`src/rtl/dcpu_pkg.sv`:
```
// Shared DCPU encodings: ALU operand selects, forwarding selects and ALU control codes.
package dcpu_pkg;

   localparam logic [1:0] A_SRC_RS    = 2'd0;
   localparam logic [1:0] A_SRC_SHAMT = 2'd1;
   localparam logic [1:0] A_SRC_PC8   = 2'd2;

   localparam logic B_SRC_RT  = 1'b0;
   localparam logic B_SRC_IMM = 1'b1;

   localparam logic [1:0] FWD_RF    = 2'd0;
   localparam logic [1:0] FWD_EXMEM = 2'd1;
   localparam logic [1:0] FWD_MEMWB = 2'd2;

   // ALU control: add/sub go to the adder, shifts to the shifter, lui/slt/sltu to the compare unit.
   localparam logic [3:0] ALUC_ADD  = 4'h0;
   localparam logic [3:0] ALUC_SUB  = 4'h1;
   localparam logic [3:0] ALUC_AND  = 4'h2;
   localparam logic [3:0] ALUC_OR   = 4'h3;
   localparam logic [3:0] ALUC_XOR  = 4'h4;
   localparam logic [3:0] ALUC_NOR  = 4'h5;
   localparam logic [3:0] ALUC_SLL  = 4'h6;
   localparam logic [3:0] ALUC_SRL  = 4'h7;
   localparam logic [3:0] ALUC_SRA  = 4'h8;
   localparam logic [3:0] ALUC_LUI  = 4'h9;
   localparam logic [3:0] ALUC_SLT  = 4'hA;
   localparam logic [3:0] ALUC_SLTU = 4'hB;

endpackage

```
`src/rtl/load_use_detect.sv`:
```
// Load-use hazard: the ID instruction reads a register that the load now in EX has not yet fetched.
module load_use_detect #(
   parameter int REG_AW = 5
) (
   input  logic              ex_valid,
   input  logic              ex_mem_re,
   input  logic [REG_AW-1:0] ex_rd_addr,
   input  logic              id_valid,
   input  logic              id_uses_rs,
   input  logic              id_uses_rt,
   input  logic [REG_AW-1:0] id_rs_addr,
   input  logic [REG_AW-1:0] id_rt_addr,
   output logic              hazard_stall
);

   logic load_in_ex;
   logic rs_hit;
   logic rt_hit;

   // A load to r0 never produces a value anyone waits for.
   assign load_in_ex   = ex_valid & ex_mem_re & (ex_rd_addr != '0);
   assign rs_hit       = id_uses_rs & (ex_rd_addr == id_rs_addr);
   assign rt_hit       = id_uses_rt & (ex_rd_addr == id_rt_addr);
   assign hazard_stall = load_in_ex & id_valid & (rs_hit | rt_hit);

endmodule

```
`src/rtl/id_ex_stage.sv`:
```
// ID/EX pipeline register: operand forwarding and selection, bubble insertion on flush or load-use.
module id_ex_stage
   import dcpu_pkg::*;
#(
   parameter int DATA_W = 32,
   parameter int REG_AW = 5,
   parameter int ALUC_W = 4
) (
   input  logic              clk,
   input  logic              rst,
   input  logic              flush,
   input  logic              ex_hold,
   input  logic              id_valid,
   input  logic [DATA_W-1:0] id_pc,
   input  logic [REG_AW-1:0] id_rs_addr,
   input  logic [REG_AW-1:0] id_rt_addr,
   input  logic [REG_AW-1:0] id_rd_addr,
   input  logic              id_uses_rs,
   input  logic              id_uses_rt,
   input  logic [DATA_W-1:0] id_rs_data,
   input  logic [DATA_W-1:0] id_rt_data,
   input  logic [15:0]       id_imm16,
   input  logic [4:0]        id_shamt,
   input  logic              id_ext_sign,
   input  logic [1:0]        id_a_src,
   input  logic              id_b_src,
   input  logic [ALUC_W-1:0] id_aluc,
   input  logic              id_reg_we,
   input  logic              id_mem_we,
   input  logic              id_mem_re,
   input  logic [1:0]        fwd_a_sel,
   input  logic [1:0]        fwd_b_sel,
   input  logic [DATA_W-1:0] exmem_fwd_data,
   input  logic [DATA_W-1:0] memwb_fwd_data,
   output logic              hazard_stall,
   output logic              ex_valid,
   output logic [DATA_W-1:0] ex_alu1,
   output logic [DATA_W-1:0] ex_alu2,
   output logic [ALUC_W-1:0] ex_aluc,
   output logic [DATA_W-1:0] ex_store_data,
   output logic [REG_AW-1:0] ex_rd_addr,
   output logic              ex_reg_we,
   output logic              ex_mem_we,
   output logic              ex_mem_re,
   output logic [DATA_W-1:0] ex_pc
);

   typedef struct packed {
      logic              valid;
      logic [DATA_W-1:0] alu1;
      logic [DATA_W-1:0] alu2;
      logic [ALUC_W-1:0] aluc;
      logic [DATA_W-1:0] store_data;
      logic [REG_AW-1:0] rd_addr;
      logic              reg_we;
      logic              mem_we;
      logic              mem_re;
      logic [DATA_W-1:0] pc;
   } ex_reg_t;

   ex_reg_t           ex_d;
   ex_reg_t           ex_q;
   logic [DATA_W-1:0] rs_f;
   logic [DATA_W-1:0] rt_f;
   logic [DATA_W-1:0] ext;
   logic              take_bubble;

   function automatic logic [DATA_W-1:0] fwd_mux(input logic [1:0]        sel,
                                                 input logic [DATA_W-1:0] rf_data,
                                                 input logic [DATA_W-1:0] exmem_data,
                                                 input logic [DATA_W-1:0] memwb_data);
      case (sel)
         FWD_EXMEM: return exmem_data;
         FWD_MEMWB: return memwb_data;
         FWD_RF:    return rf_data;
         default:   return rf_data;
      endcase
   endfunction

   load_use_detect #(.REG_AW(REG_AW)) u_load_use_detect (
      .ex_valid     (ex_valid),
      .ex_mem_re    (ex_mem_re),
      .ex_rd_addr   (ex_rd_addr),
      .id_valid     (id_valid),
      .id_uses_rs   (id_uses_rs),
      .id_uses_rt   (id_uses_rt),
      .id_rs_addr   (id_rs_addr),
      .id_rt_addr   (id_rt_addr),
      .hazard_stall (hazard_stall)
   );

   assign take_bubble = flush | hazard_stall | ~id_valid;

   always_comb begin
      // NOTE: every field gets a value before any branch so no latch can be inferred.
      ex_d = '0;
      rs_f = fwd_mux(fwd_a_sel, id_rs_data, exmem_fwd_data, memwb_fwd_data);
      rt_f = fwd_mux(fwd_b_sel, id_rt_data, exmem_fwd_data, memwb_fwd_data);
      ext  = {{(DATA_W-16){id_ext_sign & id_imm16[15]}}, id_imm16};

      case (id_a_src)
         A_SRC_SHAMT: ex_d.alu1 = {{(DATA_W-5){1'b0}}, id_shamt};
         A_SRC_PC8:   ex_d.alu1 = id_pc + DATA_W'(8);
         A_SRC_RS:    ex_d.alu1 = rs_f;
         default:     ex_d.alu1 = rs_f;
      endcase

      ex_d.alu2       = (id_b_src == B_SRC_RT) ? rt_f : ext;
      ex_d.valid      = 1'b1;
      ex_d.aluc       = id_aluc;
      ex_d.store_data = rt_f;
      ex_d.rd_addr    = id_rd_addr;
      ex_d.reg_we     = id_reg_we;
      ex_d.mem_we     = id_mem_we;
      ex_d.mem_re     = id_mem_re;
      ex_d.pc         = id_pc;
   end

   // Hold outranks flush: a stalled EX keeps its instruction and the controller re-issues flush.
   always_ff @(posedge clk) begin
      // NOTE: non-blocking assignments so every flop samples pre-edge values regardless of order.
      if (rst) begin
         ex_q <= '0;
      end else if (!ex_hold) begin
         ex_q <= take_bubble ? '0 : ex_d;
      end
   end

   assign ex_valid      = ex_q.valid;
   assign ex_alu1       = ex_q.alu1;
   assign ex_alu2       = ex_q.alu2;
   assign ex_aluc       = ex_q.aluc;
   assign ex_store_data = ex_q.store_data;
   assign ex_rd_addr    = ex_q.rd_addr;
   assign ex_reg_we     = ex_q.reg_we;
   assign ex_mem_we     = ex_q.mem_we;
   assign ex_mem_re     = ex_q.mem_re;
   assign ex_pc         = ex_q.pc;

endmodule

```
`config.mk`:
```
export PLATFORM = ihp-sg13g2
export DESIGN_NAME = id_ex_stage
export DESIGN_NICKNAME = d
export VERILOG_FILES = /design/src/rtl/dcpu_pkg.sv /design/src/rtl/load_use_detect.sv /design/src/rtl/id_ex_stage.sv
export SDC_FILE = /design/constraint.sdc
export NUM_CORES = 1
export LEC_CHECK = 0
export BUFFER_PORTS_ARGS = -buffer_cell sg13g2_buf_4
export CAP_MARGIN = 10
export CORE_MARGIN = 35
export CORE_UTILIZATION = 35
export DETAILED_ROUTE_END_ITERATION = 8
export REMOVE_ABC_BUFFERS = 1
export SLEW_MARGIN = 20
export SYNTH_ARGS = -nofsm -noshare
export SYNTH_HDL_FRONTEND = slang
export SYNTH_SLANG_ARGS = --single-unit
export TNS_END_PERCENT = 1
```
`constraint.sdc`:
```
create_clock -name clk -period 1.4 [get_ports clk]
set_input_delay 0.21 -clock clk [delete_from_list [all_inputs] [get_ports clk]]
set_output_delay 0.21 -clock clk [all_outputs]
set_load 0.05 [all_outputs]
```
==> results of run 1 <==
==> kinds of logic (layout without fill, tap and decap cells) <==
| family | after synthesis | after routing | share of synthesized area |
|---|---|---|---|
| buffers and inverters | 150 | 668 | 0.0737 |
| DFF | 141 | 141 | 0.417 |
| muxes | 81 | 81 | 0.0888 |
| xor gates and xnor gates | 35 | 35 | 0.0307 |
| AOI/OAI and AO/OA | 324 | 324 | 0.192 |
| other | 1 | 141 | 0.000438 |
| and+or+nand+nor | 382 | 382 | 0.197 |
==> sequential cells by signal (all words and copies together) (netlist names) <==
| signal | cells |
|---|---|
| ex_alu1 | 32 |
| ex_valid | 1 |
| ex_alu2 | 32 |
| ex_mem_we | 1 |
| ex_mem_re | 1 |
| ex_rd_addr | 5 |
| ex_store_data | 32 |
| ex_aluc | 4 |
| ex_pc | 32 |
| ex_reg_we | 1 |
==> area by class of cell <==
cell class,count,share of cell area
flip-flops and latches,141,0.268
multi-input cells,822,0.329
tie cells,141,0.0396
clock inverters,13,0.00274
clock buffers,49,0.0582
repair buffers,557,0.292
inverters,49,0.0104
==> power by group <==
| part | switching [mW] | internal [mW] |
|---|---|---|
| combinational | 0.886 | 0.870 |
| sequential | 0.0409 | 5.59 |
| clock | 1.59 | 3.41 |
==> stage by stage <==
stage / instances / power, mW / cell area [um^2] / utilization / hold WS [ns]
final: 1772 / 12.4 / 25800 / 0.561 / 0.0211
after global routing: 1772 / 12.8 / 25800 / 0.561 / 0.00115
after CTS: 1766 / 12.4 / 25600 / 0.557 / 0.000472
after detailed placement: 1692 / 7.39 / 23800 / 0.516 / 0.279
after global placement: 1691 / 7.37 / 23800 / 0.516 / 0.273
after floorplan: 1153 / 6.42 / 16600 / - / 0.263
==> critical path, stage by stage (launching register included) <==
cell	delay [ns]
dfrbpq_2	0.19
xor2_1	0.11
nor4_2	0.15
a22oi_1	0.15
buf_2	0.12
or2_1	0.13
inv_2	0.05
buf_8	0.09
==> routing by layer <==
layer,up-vias,share of wire
Metal3,218,0.40
Metal1,5111,-
Metal4,0,0.033
Metal2,4639,0.57
Metal5,-,0
==> how the worst max path moves through the flow <==
| stage | from | to | slack, ns |
|---|---|---|---|
| CTS | ex_rd_addr[2] | hazard_stall | -0.17 |
| global route | ex_rd_addr[0] | hazard_stall | -0.25 |
| floorplan | ex_rd_addr[0] | ex_alu1[31] | -3.22 |
| detailed placement | fwd_a_sel[0] | ex_alu1[28] | -0.14 |
| global placement | id_rt_addr[0] | ex_alu1[0] | -0.05 |
| finish | ex_rd_addr[2] | hazard_stall | -0.17 |
==> synthesized netlist by cell type, drive strengths merged <==
library cell	count
a21o	24
a21oi	86
a221oi	23
a22oi	19
and2	10
and3	4
and4	3
buf	101
dfrbpq	141
inv	49
mux2	81
nand2	156
nand2b	45
nand3	27
nand4	13
nor2	40
nor2b	52
nor3	5
nor4	5
o21ai	172
or2	4
or3	18
tiehi	1
xnor2	23
xor2	12
==> repair_timing <==
item / 4_1_cts / 5_1_grt
hold endpoints to repair: 7 / 3
gates resized for setup: 20 / 20
endpoints found under the setup margin: 70 / 111
setup buffers: 5 / 3
hold buffers: 7 / 3
pin swaps: 13 / 12
==> impl_metrics.ini, run 1 <==
[outcome]
outcome = finished with violations
violations = max-fanout violations, negative setup slack

[placement]
dpl.hpwl_um = 51500
portBuffers = 359
pre_cts_ws_ns = -0.141
gp_congestion = 0.566

[detailed_routing]
wl_metal3_um = 23700
wl_metal2_um = 33800
wl_per_cell_um = 33.6
dr.pass1.iters = 5
ant_nets = 0
via_count = 9968
via_per_inst = 5.63
drt_wl_total_um = 59500
wl_metal4_um = 1990
drc = 0
drt_iter0_drc = 574

[timing]
rsz0062_at_grt = yes
finClkSkew_ns = 0.00775
fin_crit_sh = 1.12
period_needed_ns = 1.57
final_max_slew_viol_count = 0
worst_slew_pin_slew_ns = 0.341
fin_setup_tns_ns = -2.17
drv_fanout = 1
finalSetupViolations = 28
max_freq_mhz = 639
fin_ws_ns = -0.165
relSlewSlack = 0.864
hold_viol_final = 0

[finish]
seq_area_um2 = 6920
multi_input_comb_area_um2 = 8490
num_antenna_cells = 0
layout.cells.most_common = buf_4
fill_cells = 2614
mostFrequentLayoutCells = buf_4 (365), o21ai_1 (172), nand2_1 (156)
final_layout_size_suffix_gt1_frac = 0.284
fin_nets = 1979
area_delta_synth_final_pct = 56.0

[critical_path]
r2r-end = ex_alu2[23]
r2r_start = ex_rd_addr[3]
crit_path_start_kind = register
rr_worst_depth = 12
worstPathRequired_ns = 1.19
arrival_ns = 1.36
path_max_fanout = 4
end_kind = output port
reg2reg_slack_ns = -0.13
critPathKind = reg2out

[min_path]
hold_start = id_pc[1]
hold_path_class = in2reg
min_to = ex_pc[1]
worstHoldPathCells = 3

[grt]
grt_use_metal3 = 0.133
antenna_found_initial = 0
grt_pass1_wl_um = 82100
use_metal2 = 0.243
grt_util_all_layers = 0.0916
overflow = 0
grt_pass1_vias = 10100
grt_max_degree = 17
metal4_usage = 0.00213
busiest_layer = Metal2

[floorplan]
die_y_um = 287
ioPinCount = 360
coreArea_um2 = 46000
nWellTaps = 0
row_count = 56
start_util = 0.360
fp.dieW_um = 287
die-area_um2 = 82600

[clock_network]
cts.clk_slew.worst_paths_ns = 0.03
clockBufferDepth = 3
cts_root_buf = buf_8
cts_buffers = 49
clock-sinks = 141
worstSkewPairLatency_ns = 0.37
htree_levels = 5
cts_tree = done

[power]
ir_drop_mv = 15.7
power_leakage_nw = 1470
power_density_nw_per_um2 = 480

[run]
cap_viol_max_count = 0

[synth]
yosys_warnings = 1
synth.avg_cell_area_um2 = 14.9
synthTopCellsByArea = dfrbpq_1 (42%), o21ai_1 (9.4%), mux2_1 (8.9%), nand2_1 (6.8%), a21oi_1 (4.7%)
synth_top_area_share = 0.417
synth.cell_area_um2 = 16600
ys_seq_area_frac = 0.417
synthCells = 1114
synth_top_cell_by_area = dfrbpq_1
synth_cell_types = 33
yosys_register_bits = 141
(Power assumes the default switching activity.)
==> run 2, diff against run 1 <==
Settings changed: RECOVER_POWER set to 25.
==> impl_metrics.ini, run 2 (synthesized netlist as in run 1, its figures left out) <==
[floorplan]
fp.dieW_um = 287
start_util = 0.360
coreArea_um2 = 46000
die-area_um2 = 82600
die_y_um = 287
ioPinCount = 360
row_count = 56
nWellTaps = 0

[critical_path]
critPathBufInv = 3
slowest_delay_ns = 0.19
r2r_start = ex_rd_addr[3]
critical_path.slowest_cell = dfrbpq_2
rr_worst_depth = 12
critPathKind = reg2out
critical_path.top_delay_family = simple AND/OR/NAND/NOR gates
crit_path_start_kind = register
end_kind = output port
r2r-end = ex_alu2[23]
reg2reg_slack_ns = -0.12
arrival_ns = 1.35
worstPathRequired_ns = 1.19
worstPathCellList = xor2_1 -> nor4_2 -> a22oi_1 -> buf_2 -> or2_1 -> inv_2 -> buf_8
path_max_fanout = 4

[grt]
antenna_found_initial = 0
overflow = 0
grt_pass1_vias = 10100
grt_pass1_wl_um = 82100
grt_util_all_layers = 0.0916
grt_max_degree = 17

[detailed_routing]
dr.pass1.iters = 4
ant_nets = 0
wl_metal4_um = 1780
drt_wl_total_um = 59600
wl_metal3_um = 23700
drt_iter0_drc = 546
wl_per_cell_um = 33.7
via_count = 9946
drc = 0
via_per_inst = 5.61
wl_metal2_um = 34200

[timing]
finalSetupViolations = 27
final_max_slew_viol_count = 0
worst_slew_pin_slew_ns = 0.341
hold_viol_final = 0
fin_setup_tns_ns = -1.95
rsz0062_at_grt = yes
fin_ws_ns = -0.157
fin_crit_sh = 1.11
drv_fanout = 1
max_freq_mhz = 642
finClkSkew_ns = 0.00783
relSlewSlack = 0.864
period_needed_ns = 1.56

[finish]
final_layout_size_suffix_gt1_frac = 0.260
utilization = 0.554
num_antenna_cells = 0
stdcell_area_um2 = 25500
mostFrequentLayoutCells = buf_4 (322), o21ai_1 (172), nand2_1 (156), buf_1 (156), tiehi (141)
area_delta_synth_final_pct = 54.1
fin_nets = 1979
instances_no_fill = 1772
layout.cells.most_common = buf_4

[run]
cap_viol_max_count = 0

[clock_network]
clock-sinks = 141
worstSkewPairLatency_ns = 0.37
cts_buffers = 49
cts_root_buf = buf_8
cts_tree = done
htree_levels = 5
cts.clk_slew.worst_paths_ns = 0.03
clockBufferDepth = 3

[placement]
place_area_um2 = 23800
gp_congestion = 0.566
dpl.hpwl_um = 51500
portBuffers = 359
dp.cells = 1692

[min_path]
worstHoldPathCells = 3
hold_path_class = in2reg
hold_start = id_pc[1]
min_to = ex_pc[1]

[power]
power_leakage_nw = 1480
ir_drop_mv = 15.9
power_density_nw_per_um2 = 484

[outcome]
outcome = finished with violations
violations = max-fanout violations, negative setup slack
run 2: cell types whose count changed in the layout (fill, tap and decap cells not counted):
cell | previous run | this run
buf_1 | 113 | 156
buf_4 | 365 | 322
run 2: cell type report:
type | count | area [um^2]
Clock buffer | 49 | 1500
Clock inverter | 13 | 70.8
Fill cell | 2644 | 20500
Inverter | 49 | 269
Multi-Input combinational cell | 822 | 8490
Sequential cell | 141 | 6920
Tie cell | 141 | 1020
Timing Repair Buffer | 557 | 7240
run 2: worst max path at each step:
stage	start	end	slack, ns	depth (start not counted)
6_report	ex_rd_addr[2]	hazard_stall	-0.16	7
4_1_cts	ex_rd_addr[2]	hazard_stall	-0.17	7
3_5_place_dp	fwd_a_sel[0]	ex_alu1[28]	-0.14	8
2_1_floorplan	ex_rd_addr[0]	ex_alu1[31]	-3.22	5
5_1_grt	ex_rd_addr[0]	hazard_stall	-0.25	7
3_3_place_gp	id_rt_addr[0]	ex_alu1[0]	-0.05	9
run 2: what timing repair did:
item                                    4_1_cts  5_1_grt
hold buffers                                  7        3
setup buffers                                 5        3
endpoints found under the hold margin         7        3
pin swaps                                    13       12
endpoints found under the setup margin       70      111
resized for setup                            20       20
run 2: power breakdown:
group,internal (mW),switching (mW)
Combinational,0.850,0.887
Clock,3.41,1.58
Sequential,5.59,0.0390
Total,9.85,2.51
run 2: stage by stage:
| step | total power, mW | hold WS (ns) | worst slack, ns |
|---|---|---|---|
| 2_1_floorplan | 6.42 | 0.263 | -3.22 |
| 3_3_place_gp | 7.37 | 0.273 | -0.0451 |
| 3_5_place_dp | 7.39 | 0.279 | -0.141 |
| 4_1_cts | 12.4 | 0.000472 | -0.171 |
| 5_1_grt | 12.8 | 0.00109 | -0.246 |
| 6_report | 12.4 | 0.0228 | -0.157 |
run 2: worst reg2reg max path: stages (launching register included):
cell and delay [ns]:
dfrbpq_2 0.20, buf_8 0.08, xnor2_1 0.09, and2_1 0.08, a22oi_1 0.14, buf_2 0.13, buf_1 0.07, buf_2 0.08
o21ai_1 0.10, buf_8 0.13, buf_8 0.08, or3_1 0.14, a21oi_1 0.07
run 2: per-layer routing:
metal | GRT usage | up-vias | share of wire
Metal1 | - | 5109 | -
Metal2 | 0.243 | 4622 | 0.57
Metal4 | 0.00213 | 0 | 0.030
Metal3 | 0.133 | 215 | 0.40
Metal5 | 0 | - | 0
==> run 3, diff against run 2 <==
==> constraint.sdc (replaced) <==
create_clock -name clk -period 1.4 [get_ports clk]
set_input_delay 0.07 -clock clk [delete_from_list [all_inputs] [get_ports clk]]
set_output_delay 0.07 -clock clk [all_outputs]
set_load 0.05 [all_outputs]
==> impl_metrics.ini, run 3 (synthesized netlist as in run 1, its figures left out) <==
[outcome]
outcome = finished with violations
violations = max-fanout violations, negative setup slack

[finish]
final_layout_size_suffix_gt1_frac = 0.245
mostFrequentLayoutCells = buf_4 (315), o21ai_1 (172), buf_1 (157)
fin_nets = 2016
num_antenna_cells = 0
layout.cells.most_common = buf_4
utilization = 0.566
multi_input_comb_area_um2 = 8500
fill_cells = 2526
area_delta_synth_final_pct = 57.4
stdcell_area_um2 = 26100
instances_no_fill = 1809
seq_area_um2 = 6910

[placement]
dp.cells = 1674
portBuffers = 359
place_area_um2 = 23300
gp_congestion = 0.566
dpl.hpwl_um = 51200

[floorplan]
die-area_um2 = 82600
start_util = 0.360
die_y_um = 287
fp.dieW_um = 287
nWellTaps = 0
row_count = 56
ioPinCount = 360
coreArea_um2 = 46000

[critical_path]
critPathBufInv = 6
crit_path_start_kind = register
critPathKind = reg2reg
slowest_delay_ns = 0.19
crit_top_cell = buf_8
path_max_fanout = 7
worstPathRequired_ns = 1.62
critical_path.top_delay_family = buffers and inverters
end_kind = register
critical_path.slowest_cell = dfrbpq_2
arrival_ns = 1.66
worstPathCellList = buf_8 -> xnor2_1 -> and2_1 -> a22oi_1 -> buf_2 -> buf_8 -> o21ai_1 -> buf_2 -> buf_8 -> buf_1 -> a221oi_1

[clock_network]
clock-sinks = 141
cts.clk_slew.worst_paths_ns = 0.03
cts_buffers = 49
clockBufferDepth = 3
worstSkewPairLatency_ns = 0.37
htree_levels = 5
cts_root_buf = buf_8
cts_tree = done

[power]
power_density_nw_per_um2 = 477
swShare = 0.203
p_comb_frac = 0.146
switching_power_mw = 2.52
power_leakage_nw = 1470
p_int_mw = 9.91
ir_drop_mv = 8.91
seq_power_share = 0.453
power_frac_clock = 0.401

[detailed_routing]
wl_metal3_um = 23600
wl_metal2_um = 34000
drt_wl_total_um = 60200
wl_metal4_um = 2570
ant_nets = 0
via_count = 10100
top_layer = Metal5
via_per_inst = 5.61
drc = 0
dr.pass1.iters = 5
drt_iter0_drc = 576
wl_per_cell_um = 33.3

[timing]
hold_slack_ns = 0.0194
period_needed_ns = 1.44
rsz0062_at_grt = yes
final_max_slew_viol_count = 0
finClkSkew_ns = 0.00826
finalSetupViolations = 10
hold_viol_final = 0
drv_fanout = 1
max_freq_mhz = 694
worst_slew_pin_slew_ns = 0.366
fin_ws_ns = -0.0408
fin_crit_sh = 1.03
relSlewSlack = 0.854

[run]
cap_viol_max_count = 0

[grt]
grt_max_degree = 17
grt_pass1_vias = 10300
grt_pass1_wl_um = 83100
grt_util_all_layers = 0.0925
antenna_found_initial = 0
overflow = 0

[min_path]
hold_path_class = in2reg
-- run 3: worst reg2reg max path, stage delays in order, from the launching register on --
cell and delay [ns]:
dfrbpq_2 0.19, buf_8 0.08, xnor2_1 0.09, and2_1 0.08, a22oi_1 0.14, buf_2 0.14, buf_8 0.07, o21ai_1 0.05
buf_2 0.12, buf_8 0.11, buf_1 0.08, a221oi_1 0.15
-- run 3: what timing repair did --
item / CTS / global route
endpoints found under the hold margin: 71 / 0
endpoints found under the setup margin: 63 / 123
gates resized for setup: 19 / 33
hold buffers: 63 / 0
setup buffers: 6 / 4
pin swaps: 5 / 18
-- run 3: power groups by stage --
stage	Combinational [mW]	Sequential [mW]	Clock, mW
5_1_grt	1.95	5.63	5.26
2_1_floorplan	0.585	5.83	0
3_5_place_dp	1.67	5.68	0
6_report	1.81	5.63	4.99
3_3_place_gp	1.66	5.67	0
4_1_cts	1.81	5.63	5.05
-- run 3: through the flow --
step / setup slack (ns) / TNS [ns] / power [mW]
3_3_place_gp: -0.0129 / -0.0430 / 7.33
3_5_place_dp: -0.0339 / -0.148 / 7.35
5_1_grt: -0.115 / -3.70 / 12.8
2_1_floorplan: -3.22 / -369.95 / 6.42
6_report: -0.0408 / -0.163 / 12.4
4_1_cts: -0.0443 / -0.521 / 12.5
-- run 3: layer usage --
layer,global-route usage,up-vias
Metal1,-,5187
Metal2,0.248,4672
Metal3,0.132,285
Metal4,0.00192,4
Metal5,0,-
-- run 3: worst paths after layout --
kind | start | slack (ns) | endpoint | cells after the start
max | ex_rd_addr[3] | -0.04 | ex_alu1[22] | 11
min reg2reg | ex_aluc[2] | 0.28 | ex_aluc[2] | 2
min | rst | 0.02 | ex_alu2[23] | 3
max reg2reg | ex_rd_addr[3] | -0.04 | ex_alu1[22] | 11
-- run 3: layout make-up --
cell class              instances  area share
inverters                      49      0.0103
clock inverters                13     0.00271
repair buffers                594       0.299
clock buffers                  49      0.0577
multi-input cells             822       0.326
tie cells                     141      0.0393
flip-flops and latches        141       0.265
